$ cat src/rtl/if_id_buffer_if.sv
// Fetch/Decode bus for the IF/ID pipeline register. The master side (Fetch and
// hazard logic) drives words and control; the slave side (the buffer) drives the Decode packet.
interface if_id_buffer_if;
  logic        stall;
  logic        flush;
  logic [15:0] instruction_in;
  logic [31:0] pc_in;
  logic [15:0] instruction_out;
  logic [15:0] immediate_out;
  logic [31:0] pc_out;
  logic        valid_out;
  logic        imm_pending;

  modport master (
    output stall, flush, instruction_in, pc_in,
    input  instruction_out, immediate_out, pc_out, valid_out, imm_pending
  );

  modport slave (
    input  stall, flush, instruction_in, pc_in,
    output instruction_out, immediate_out, pc_out, valid_out, imm_pending
  );
endinterface

$ cat src/rtl/if_id_buffer.sv
// IF/ID pipeline register that assembles opcode+immediate pairs into one Decode packet.
// Define IF_ID_PC_CAPTURE_EN to keep the PC registers; otherwise pc_out is tied to zero.
module if_id_buffer #(
  parameter logic [15:0] NOP_WORD     = 16'h0000,
  parameter int unsigned IMM_FLAG_BIT = 15
) (
  input  logic           clk,
  input  logic           reset,
  if_id_buffer_if.slave  bus
);

  typedef enum logic {
    FIRST    = 1'b0,
    WAIT_IMM = 1'b1
  } state_t;

  state_t      state_q, state_d;
  logic [15:0] instr_q, instr_d;
  logic [15:0] imm_q, imm_d;
  logic        valid_q, valid_d;
  logic        pend_q, pend_d;
  logic [15:0] op_latch_q, op_latch_d;
  logic        imm_flag;

  assign imm_flag = bus.instruction_in[IMM_FLAG_BIT];

`ifdef IF_ID_PC_CAPTURE_EN
  logic [31:0] pc_q, pc_d;
  logic [31:0] pc_latch_q, pc_latch_d;
`endif

  // Priority: flush > stall > capture; reset is applied in the register process.
  always_comb begin
    state_d    = state_q;
    instr_d    = instr_q;
    imm_d      = imm_q;
    valid_d    = valid_q;
    pend_d     = pend_q;
    op_latch_d = op_latch_q;
`ifdef IF_ID_PC_CAPTURE_EN
    pc_d       = pc_q;
    pc_latch_d = pc_latch_q;
`endif

    if (bus.flush) begin
      state_d    = FIRST;
      instr_d    = NOP_WORD;
      imm_d      = '0;
      valid_d    = 1'b0;
      pend_d     = 1'b0;
      op_latch_d = '0;
`ifdef IF_ID_PC_CAPTURE_EN
      pc_d       = '0;
      pc_latch_d = '0;
`endif
    end else if (!bus.stall) begin
      unique case (state_q)
        FIRST: begin
          if (imm_flag) begin
            // Opcode of a two-word instruction: park it and present a bubble; pc_out holds.
            op_latch_d = bus.instruction_in;
`ifdef IF_ID_PC_CAPTURE_EN
            pc_latch_d = bus.pc_in;
`endif
            instr_d    = NOP_WORD;
            imm_d      = '0;
            valid_d    = 1'b0;
            pend_d     = 1'b1;
            state_d    = WAIT_IMM;
          end else begin
            instr_d    = bus.instruction_in;
            imm_d      = '0;
            valid_d    = 1'b1;
            pend_d     = 1'b0;
`ifdef IF_ID_PC_CAPTURE_EN
            pc_d       = bus.pc_in;
`endif
          end
        end
        WAIT_IMM: begin
          instr_d    = op_latch_q;
          imm_d      = bus.instruction_in;
          valid_d    = 1'b1;
          pend_d     = 1'b0;
`ifdef IF_ID_PC_CAPTURE_EN
          pc_d       = pc_latch_q;
`endif
          state_d    = FIRST;
        end
        default: state_d = FIRST;
      endcase
    end
  end

  always_ff @(posedge clk) begin
    if (reset) begin
      state_q    <= FIRST;
      instr_q    <= NOP_WORD;
      imm_q      <= '0;
      valid_q    <= 1'b0;
      pend_q     <= 1'b0;
      op_latch_q <= '0;
    end else begin
      state_q    <= state_d;
      instr_q    <= instr_d;
      imm_q      <= imm_d;
      valid_q    <= valid_d;
      pend_q     <= pend_d;
      op_latch_q <= op_latch_d;
    end
  end

`ifdef IF_ID_PC_CAPTURE_EN
  always_ff @(posedge clk) begin
    if (reset) begin
      pc_q       <= '0;
      pc_latch_q <= '0;
    end else begin
      pc_q       <= pc_d;
      pc_latch_q <= pc_latch_d;
    end
  end

  assign bus.pc_out = pc_q;
`else
  logic unused_pc_in;
  assign unused_pc_in = ^bus.pc_in;
  assign bus.pc_out   = '0;
`endif

  assign bus.instruction_out = instr_q;
  assign bus.immediate_out   = imm_q;
  assign bus.valid_out       = valid_q;
  assign bus.imm_pending     = pend_q;

endmodule
$ cat src/flat_wrapper.sv
// flat-port wrapper written by rule: the top's interface ports become plain ports
module if_id_buffer_flat 
#(
  parameter logic [15:0] NOP_WORD     = 16'h0000,
  parameter int unsigned IMM_FLAG_BIT = 15
)
  (clk, reset, bus_stall, bus_flush, bus_instruction_in, bus_pc_in, bus_instruction_out, bus_immediate_out, bus_pc_out, bus_valid_out, bus_imm_pending);
  if_id_buffer_if bus_i ();
  input  logic clk;
  input  logic reset;
  input wire logic [$bits(bus_i.stall)-1:0] bus_stall;
  input wire logic [$bits(bus_i.flush)-1:0] bus_flush;
  input wire logic [$bits(bus_i.instruction_in)-1:0] bus_instruction_in;
  input wire logic [$bits(bus_i.pc_in)-1:0] bus_pc_in;
  output wire logic [$bits(bus_i.instruction_out)-1:0] bus_instruction_out;
  output wire logic [$bits(bus_i.immediate_out)-1:0] bus_immediate_out;
  output wire logic [$bits(bus_i.pc_out)-1:0] bus_pc_out;
  output wire logic [$bits(bus_i.valid_out)-1:0] bus_valid_out;
  output wire logic [$bits(bus_i.imm_pending)-1:0] bus_imm_pending;
  assign bus_i.stall = bus_stall;
  assign bus_i.flush = bus_flush;
  assign bus_i.instruction_in = bus_instruction_in;
  assign bus_i.pc_in = bus_pc_in;
  assign bus_instruction_out = bus_i.instruction_out;
  assign bus_immediate_out = bus_i.immediate_out;
  assign bus_pc_out = bus_i.pc_out;
  assign bus_valid_out = bus_i.valid_out;
  assign bus_imm_pending = bus_i.imm_pending;
  if_id_buffer #(.NOP_WORD(NOP_WORD), .IMM_FLAG_BIT(IMM_FLAG_BIT)) u_core (.clk(clk), .reset(reset), .bus(bus_i));
endmodule
$ cat config.mk
export PLATFORM = asap7
export DESIGN_NAME = if_id_buffer_flat
export DESIGN_NICKNAME = d
export VERILOG_FILES = /design/src/rtl/if_id_buffer_if.sv /design/src/rtl/if_id_buffer.sv /design/src/flat_wrapper.sv
export SDC_FILE = /design/constraint.sdc
export NUM_CORES = 1
export LEC_CHECK = 0
export BUFFER_PORTS_ARGS = -buffer_cell BUFx4_ASAP7_75t_R
export CAP_MARGIN = 10
export CORE_MARGIN = 1.5
export CORE_UTILIZATION = 45
export CORNER = TC
export DETAILED_ROUTE_END_ITERATION = 10
export PLACE_DENSITY_LB_ADDON = 0.05
export SETUP_SLACK_MARGIN = 5.0
export SLEW_MARGIN = 20
export SYNTH_ARGS = -nofsm -noshare
export SYNTH_HDL_FRONTEND = slang
export SYNTH_SLANG_ARGS = --single-unit
$ cat constraint.sdc
# times in ps, capacitances in fF
create_clock -name clk -period 180 [get_ports clk]
set_input_delay 27 -clock clk [delete_from_list [all_inputs] [get_ports clk]]
set_output_delay 27 -clock clk [all_outputs]
set_load 10 [all_outputs]
# Word-level counts from Yosys, hierarchy flattened
# Index checks and enable logic that the tools add are counted.
[totals] regBits=50 word_cells=16 output_inout_bits=66 inputBits=52
[classes] n_reduce_logical=2 mux=7 bitwise=2
[op_table] op="16-bit one-hot mux with 2 select lines" count=2
[op_table] op="15-bit two-way mux" count=1
[op_table] op="1-bit one-hot mux with 2 select lines" count=2
[op_table] op="3-bit AND reduction" count=1
[op_table] op="1-bit two-way mux" count=2
[op_table] op="1-bit NOT" count=2
[op_table] op="2-bit OR reduction" count=1

# Depth between registers and ports, before layout
# Gate-level depths: netlist of the first run.
[logic_depth] depth_word=2 ltp_mapped=5 mapped_depth_nobuf=3

# Worst setup path after synthesis of the first run
# OpenSTA, ideal clock, no wires.
[synth_timing] path_kind="reg-to-reg" start="reg, netlist name u_core.bus.imm_pending" end="reg u_core.imm_q[10] (netlist: u_core.bus.immediate_out[10])" n_path_buf=2 stages_incl_launch_ff=6 period_less_slack_ps=195.4 setup_slack_ps=-15.4 required_time_ps=162.0 setup_ps=18.0 t_arrival_ps=177.4 cell_sequence="DFFHQNx1 -> BUFx12f -> INVx6 -> BUFx6f -> AND3x1 -> OA21x2"
[synth_rtl] element="end signal, assigned" line_no="if_id_buffer.sv:106" rtl="imm_q <= imm_d;"
[synth_rtl] element="end, declared" line_no="if_id_buffer.sv:19" rtl="logic [15:0] imm_q, imm_d;"

==> flow_summary.json, run 1 <==
{
  "status": "finished with violations",
  "violations": "negative setup slack",
  "area_growth_pct": 30.5,
  "synth_top_area_frac": 0.407,
  "fin_crit_sh": 1.17,
  "wl_m4_um": 74,
  "multiInputGateArea_um2": 14.7,
  "seq_area_um2": 14.6,
  "m3_usage": 0.122,
  "clk_path_buf_depth": 2,
  "cp-start-kind": "flip-flop",
  "finalSetupViolCount": 83,
  "use_m2": 0.150,
  "gp_congestion": 0.511,
  "power_density_nw_per_um2": 14400,
  "fp.dieArea_um2": 142,
  "initial_core_util": 0.465,
  "ys_seq_area_frac": 0.407,
  "drt_iter0_drc": 43,
  "cts-root-buf": "BUFx2",
  "dp_hpwl_um": 505,
  "grt_pass1_wl_mm": 1.19,
  "ant_nets": 0,
  "drv_cap": 0,
  "grt.overflow.total": 0,
  "io_pins": 118,
  "cts_sinks": 50,
  "async_flop_share": 0,
  "synth_area_leaders": "DFFHQNx1, OA211x2, BUFx2",
  "viasPerCell": 5.89,
  "slowest_delay_ps": 66,
  "finalPower_w": 0.000674,
  "yosys.area.top_type": "DFFHQNx1",
  "io_buffers": 53,
  "clock_skew_ps": 5.87,
  "grt_util_all_layers": 0.0656,
  "first_global_vias": 2460,
  "num_vias": 2622,
  "max-slew-margin-rel": 0.719,
  "antenna_cells": 0,
  "die_h_um": 11.9,
  "rows": 32,
  "nets": 432,
  "cp.arrival_ps": 267,
  "insertion_delay_ps": 57,
  "end_kind": "flip-flop",
  "busiest_layer": "M2",
  "fin_util": 0.607,
  "setup-tns-final_ps": -1093,
  "worstPathRequired_ps": 236,
  "postSynthAreaPerCell_um2": 0.120,
  "grt_max_degree": 47,
  "crit_fanout": 11,
  "wl_per_cell_um": 1.73,
  "fillers": 452,
  "crit_top_cell": "BUFx6f",
  "tightest_slew_ps": 89.9,
  "core_area_um2": 77.0,
  "drive_gt1_frac": 0.454,
  "setup.worst_path.class": "reg2reg",
  "synth_warnings": 1,
  "cpLargestDelayFamily": "flip-flops",
  "cts_tree": "built",
  "path_cells": "BUFx6f -> BUFx6f -> NAND2x2 -> OR3x1 -> OA211x2",
  "grt_setup_unrepaired": "true",
  "drv_slew": 0,
  "die-width_um": 11.9,
  "use_m4": 0.0276,
  "drt-pass1-iter-count": 4,
  "synthesis.area_um2": 35.8,
  "path_buf_inv": 2,
  "synth_seq_cells": 50,
  "fin_ws_ps": -30.4,
  "final_hold_viol_count": 0,
  "yosys.cell_count.top_type": "INVx1",
  "fmax_mhz": 4750,
  "drc": 0,
  "leakage_nw": 51.9,
  "synth_commonest_cells": "INVx1, DFFHQNx1, BUFx2",
  "syn-instance-count": 298,
  "routed_wl_um": 769,
  "routed-wl-m3_um": 347,
  "ys.flop_type": "DFFHQNx1",
  "htreeDepth": 2,
  "cts_buffers": 5,
  "m2Wirelength_um": 307,
  "cpMaxStageDelayCell": "DFFHQNx1",
  "dp_slack_ps": -11.7,
  "period_needed_ps": 210,
  "synth_cell_types": 25,
  "min_path_type": "in2reg",
  "clkTransAtPathRegs_ps": 44,
  "peakVddDrop_mv": 4.14
}
==> worst paths after layout <==
kind | slack [ps] | depth (start not counted) | to | start
max | -30 | 5 | u_core.op_latch_q[0] | u_core.bus.imm_pending
min | 7 | 4 | u_core.op_latch_q[3] | bus_instruction_in[3]
max reg2reg | -30 | 5 | u_core.op_latch_q[0] | u_core.bus.imm_pending
min reg2reg | 66 | 2 | u_core.bus.instruction_out[15] | u_core.bus.instruction_out[15]
==> area by class of cell <==
class	instances	area share
Multi-Input combinational cell	146	0.315
Sequential cell	50	0.312
Timing Repair Buffer	91	0.229
Inverter	52	0.0536
Tap cell	64	0.0399
Tie cell	32	0.0299
Clock buffer	8	0.0162
Timing Repair inverter	2	0.00468
==> routing by layer <==
metal  share of wire  vias up
M1                 -     1070
M2              0.40     1359
M3              0.45      146
M4             0.096       47
M5             0.049        0
M6                 0        0
M7                 0        -
==> power by group <==
| group | total (W) | leakage (nW) | internal, W | switching [W] |
|---|---|---|---|---|
| Sequential | 0.000339 | 11.0 | 0.000336 | 0.00000357 |
| Combinational | 0.000166 | 40.1 | 0.0000579 | 0.000108 |
| Clock | 0.000169 | 0.853 | 0.0000671 | 0.000102 |
| Total | 0.000674 | 51.9 | 0.000461 | 0.000213 |
==> what timing repair did <==
item	4_1_cts	5_1_grt
gates resized for setup	79	11
pin swaps	2	1
setup buffers	17	7
hold buffers	2	0
endpoints found under the setup margin	75	84
gates cloned	4	0
hold endpoints to repair	1	0
==> registers in the layout (all words and copies together), names as in the netlist <==
register                    cells
u_core.bus.immediate_out       16
u_core.bus.valid_out            1
u_core.bus.instruction_out     16
u_core.op_latch_q              16
u_core.bus.imm_pending          1
==> cells by family (layout without fill, tap and decap cells) <==
logic type	count (synthesis)	in the layout	synth area share
flip-flops	50	50	0.407
buffers and inverters	103	153	0.193
AND/OR/NAND/NOR	79	81	0.198
AO/OA/AOI/OAI	65	65	0.201
other	1	32	0.00122
==> cells in the final DEF, fill, tap and decap left out, types with 8 or more instances in the layout <==
master     n
AND2x2    17
BUFx4     19
INVx1     45
BUFx3     29
DFFHQNx1  50
OA211x2   28
OA21x2    14
BUFx6f    40
OR3x1     17
NAND2x1   14
BUFx2      8
AND3x1    24
TIELOx1   32
AO21x1    14
==> metrics by stage <==
step	instances	hold slack [ps]	instance area, um^2
after floorplan	329	38.8	37.3
after global placement	407	60.1	41.2
after detailed placement	407	59.7	41.2
after CTS	438	4.35	46.0
after global routing	445	3.21	46.8
final	445	6.62	46.8
==> worst register-to-register path: stages, from the launching register on <==
cell	delay, ps
DFFHQNx1	66
BUFx6f	26
BUFx6f	26
NAND2x2	24
OR3x1	32
OA211x2	35
Power figures use the tool's default switching activity.
==> run 2: changes to the inputs <==
- BUFFER_PORTS_ARGS: -buffer_cell BUFx4_ASAP7_75t_R -> not set
- CORE_UTILIZATION: 45 -> 50
- DONT_BUFFER_PORTS: not set -> 1
==> flow_summary.json, run 2 (synthesis results as in run 1) <==
{
  "worstPathRequired_ps": 153,
  "viasPerCell": 6.09,
  "m3_usage": 0.145,
  "insertion_delay_ps": 56,
  "setup.worst_path.class": "reg2out",
  "drv_slew": 0,
  "dp_slack_ps": -5.17,
  "cp-start-kind": "flip-flop",
  "mostFrequentLayoutCells": "DFFHQNx1, BUFx2, TIELOx1, OA211x2, INVx1",
  "clk_path_buf_depth": 2,
  "htreeDepth": 2,
  "dp_cells": 360,
  "finalInstanceArea_um2": 44.7,
  "dp_hpwl_um": 471,
  "cts_tree": "built",
  "gp_congestion": 0.502,
  "die_h_um": 11.5,
  "cpMaxStageDelayCell": "DFFHQNx1",
  "wl_m4_um": 90,
  "busiest_layer": "M2",
  "drt-pass1-iter-count": 4,
  "setup-tns-final_ps": -691,
  "m2Wirelength_um": 321,
  "routed-wl-m3_um": 386,
  "use_m2": 0.167,
  "drt_iter0_drc": 69,
  "cts_buffers": 5,
  "multiInputGateArea_um2": 14.7,
  "core_area_um2": 68.2,
  "cp.arrival_ps": 176,
  "fin_ws_ps": -22.6,
  "final_cells": 434,
  "ant_nets": 0,
  "path_cells": "BUFx6f -> INVx8 -> BUFx12f",
  "grt_util_all_layers": 0.0754,
  "area_growth_pct": 24.8,
  "drive_gt1_frac": 0.492,
  "fin_crit_sh": 1.13,
  "end_kind": "primary output",
  "use_m4": 0.0299,
  "io_buffers": 0,
  "fmax_mhz": 4940,
  "status": "finished with violations",
  "first_global_vias": 2435,
  "slowest_delay_ps": 65,
  "grt_max_degree": 47,
  "cts-root-buf": "BUFx2",
  "layout_commonest_cell": "DFFHQNx1",
  "grt_pass1_wl_mm": 1.29,
  "finalPower_w": 0.000634,
  "initial_core_util": 0.525,
  "max-slew-margin-rel": 0.515,
  "period_needed_ps": 203,
  "num_vias": 2643,
  "fp.dieArea_um2": 131,
  "antenna_cells": 0,
  "die-width_um": 11.5,
  "grt_setup_unrepaired": "true",
  "leakage_nw": 47.4,
  "rows": 30,
  "clock_skew_ps": 5.46,
  "finalSetupViolCount": 69,
  "cts_sinks": 50,
  "routed_wl_um": 838,
  "drv_cap": 0,
  "io_pins": 118,
  "violations": "negative setup slack",
  "grt.overflow.total": 0,
  "fillers": 352,
  "clkTransAtPathRegs_ps": 43,
  "drc": 0,
  "crit_fanout": 2,
  "peakVddDrop_mv": 3.85,
  "seq_area_um2": 14.6,
  "power_density_nw_per_um2": 14200,
  "tightest_slew_ps": 155,
  "dpl_cell_area_um2": 36.4,
  "min_path_type": "in2reg",
  "nets": 426,
  "final_hold_viol_count": 0,
  "wl_per_cell_um": 1.93
}
==> run 2: per-layer routing <==
| layer | share of wire | vias up |
|---|---|---|
| M5 | 0.047 | 0 |
| M2 | 0.38 | 1354 |
| M4 | 0.11 | 47 |
| M7 | 0 | - |
| M6 | 0 | 0 |
| M3 | 0.46 | 185 |
| M1 | - | 1057 |
==> run 2: path summary, 6_finish.rpt <==
path | startpoint | endpoint | slack, ps | depth (start not counted)
hold / removal | bus_instruction_in[9] | u_core.op_latch_q[9] | 2 | 2
setup / recovery | u_core.bus.imm_pending | bus_imm_pending | -23 | 3
setup reg to reg | u_core.bus.imm_pending | u_core.bus.instruction_out[3] | -21 | 6
hold reg to reg | u_core.op_latch_q[15] | u_core.op_latch_q[15] | 68 | 2
==> run 2: critical path: cells and delay by family (launching register included) <==
kind	cells	cell delay [ps]
buf+inv	3	51
flops	1	65
==> run 2: where the power goes <==
part	switching [W]	internal [W]
registers	0.00000541	0.000336
clock network	0.0000998	0.0000395
logic	0.000105	0.0000481
total	0.000210	0.000423
==> run 2: through the flow <==
step | util | hold slack (ps)
after global placement | 0.534 | 38.2
after floorplan | - | 38.8
after CTS | 0.622 | 0.154
after global routing | 0.655 | 0.0166
after detailed placement | 0.534 | 39.4
final | 0.655 | 1.83
==> run 2: cell type report <==
cell class,count,area share
clock buffer,7,0.0114
inverter,52,0.0665
multi-input combinational,146,0.329
sequential,50,0.326
tap,60,0.0391
tie,32,0.0313
timing repair buffer,85,0.190
timing repair inverter,2,0.00652
==> run 2: repair_timing <==
item / 4_1_cts / 5_1_grt
cloned: 4 / 1
endpoints found under the setup margin: 74 / 83
setup buffers: 19 / 5
hold buffers: 24 / 15
pin swaps: 2 / 1
gates resized for setup: 76 / 22
hold endpoints to repair: 35 / 26
==> run 3: changes to the inputs <==
- CELL_PAD_IN_SITES_DETAIL_PLACEMENT: not set -> 1
- CELL_PAD_IN_SITES_GLOBAL_PLACEMENT: not set -> 1
- CORE_UTILIZATION: 50 -> 46
- clock period: 180 -> 200 ps (I/O delays scaled with it)
==> flow_summary.json, run 3 (synthesis results as in run 1) <==
{
  "status": "finished with violations",
  "violations": "negative setup slack",
  "wl_per_cell_um": 2.08,
  "p_seq_frac": 0.550,
  "use_m2": 0.165,
  "routed_wl_um": 856,
  "dp_slack_ps": 5.39,
  "finalInstanceArea_um2": 41.6,
  "die-width_um": 11.8,
  "finalSetupViolCount": 16,
  "cp.arrival_ps": 180,
  "routed-wl-m3_um": 384,
  "initial_core_util": 0.471,
  "viasPerCell": 6.26,
  "max-slew-margin-rel": 0.675,
  "grt_util_all_layers": 0.0743,
  "period_needed_ps": 210,
  "clkTransAtPathRegs_ps": 44,
  "area_growth_pct": 16.2,
  "peakVddDrop_mv": 3.23,
  "end_kind": "primary output",
  "drive_gt1_frac": 0.431,
  "io_buffers": 0,
  "wl_m4_um": 69,
  "grt_max_degree": 47,
  "rows": 32,
  "grt_pass1_wl_mm": 1.31,
  "min_path_type": "in2reg",
  "die_h_um": 11.8,
  "power_density_nw_per_um2": 13400,
  "crit_fanout": 3,
  "nets": 400,
  "first_global_vias": 2515,
  "cts_buffers": 5,
  "p_int_w": 0.000374,
  "slowest_delay_ps": 65,
  "num_vias": 2580,
  "worstPathRequired_ps": 170,
  "busiest_layer": "M2",
  "layout_commonest_cell": "DFFHQNx1",
  "fin_ws_ps": -9.55,
  "path_cells": "BUFx6f -> INVx11 -> BUFx12f",
  "drc": 0,
  "fin_crit_sh": 1.05,
  "fillers": 597,
  "cts_tree": "built",
  "cp-start-kind": "flip-flop",
  "dp_hpwl_um": 501,
  "combPwrFrac": 0.223,
  "drv_slew": 0,
  "seq_area_um2": 14.6,
  "fmax_mhz": 4770,
  "final_hold_viol_count": 0,
  "drt-pass1-iter-count": 3,
  "cpMaxStageDelayCell": "DFFHQNx1",
  "switching_power_w": 0.000184,
  "drt_iter0_drc": 70,
  "setup.worst_path.class": "reg2out",
  "m2Wirelength_um": 352,
  "cts_sinks": 50,
  "drv_cap": 0,
  "clock_skew_ps": 4.83,
  "fp.dieArea_um2": 140,
  "gp_congestion": 0.511,
  "use_m4": 0.0284,
  "ant_nets": 0,
  "switching_share": 0.330,
  "multiInputGateArea_um2": 14.7,
  "grt.overflow.total": 0,
  "clk_path_buf_depth": 2,
  "insertion_delay_ps": 57,
  "core_area_um2": 76.0,
  "dp_cells": 363,
  "antenna_cells": 0,
  "leakage_nw": 40.0,
  "m3_usage": 0.142,
  "mostFrequentLayoutCells": "DFFHQNx1, BUFx2, INVx1, TIELOx1, OA211x2",
  "final_cells": 412,
  "p_clk_frac": 0.227,
  "cts-root-buf": "BUFx2",
  "htreeDepth": 2,
  "grt_setup_unrepaired": "true",
  "io_pins": 118,
  "dpl_cell_area_um2": 36.5,
  "tightest_slew_ps": 104
}
[run 3: cell count changes in the layout (fill, tap and decap cells not counted), moves of 3 or more]
cell / delta
INVx3: -12
BUFx2: -4
INVx8: -3
INVx1: +7
BUFx4f: +8
INVx2: +5
BUFx3: -19
BUFx6f: -8
[run 3: area by class of cell]
type                       instances  share of cell area
inverter                          52              0.0658
timing repair buffer              60               0.139
clock buffer                       7              0.0123
tie                               32              0.0336
sequential                        50               0.350
tap                               64              0.0448
multi-input combinational        146               0.352
timing repair inverter             1             0.00210
[run 3: power groups by stage]
stage                     Clock (W)  Sequential (W)  Combinational [W]
final                      0.000127        0.000307           0.000124
after global placement            0        0.000320           0.000102
after detailed placement          0        0.000320           0.000102
after CTS                  0.000128        0.000307           0.000123
after floorplan                   0        0.000319           0.000119
after global routing       0.000134        0.000307           0.000129
[run 3: routing by layer]
layer / part of all wire / up-vias
M1: - / 1005
M2: 0.41 / 1384
M3: 0.45 / 142
M4: 0.081 / 49
M5: 0.058 / 0
M6: 0 / 0
M7: 0 / -
[run 3: path summary, 6_finish.rpt]
kind / startpoint / to / slack [ps] / depth (start not counted)
worst max-delay path: u_core.bus.imm_pending / bus_imm_pending / -10 / 3
worst min-delay path: bus_instruction_in[3] / u_core.op_latch_q[3] / 2 / 4
worst max register to register: u_core.bus.imm_pending / u_core.op_latch_q[3] / -9 / 5
worst min register to register: u_core.bus.instruction_out[3] / u_core.bus.instruction_out[3] / 63 / 1
[run 3: timing repair]
| item | in CTS | in global routing |
|---|---|---|
| setup buffers | 3 | 1 |
| pin swaps | 2 | 2 |
| setup endpoints to repair | 31 | 53 |
| hold buffers | 34 | 1 |
| gates resized for setup | 27 | 29 |
| hold endpoints to repair | 35 | 1 |
| gates cloned | 3 | 0 |
[run 3: worst max-delay path: cells and delay by family (launching register included)]
kind,cells,cell delay (ps)
DFF,1,65
buffers and inverters,3,54
[run 3: stage by stage]
step,hold WS (ps),setup TNS (ps),util,power (W)
6_report,1.51,-104,0.547,0.000558
2_1_floorplan,42.0,0,-,0.000439
3_3_place_gp,39.8,0,0.479,0.000421
4_1_cts,0.315,-71.0,0.535,0.000557
5_1_grt,1.10,-194,0.547,0.000571
3_5_place_dp,38.8,0,0.479,0.000421
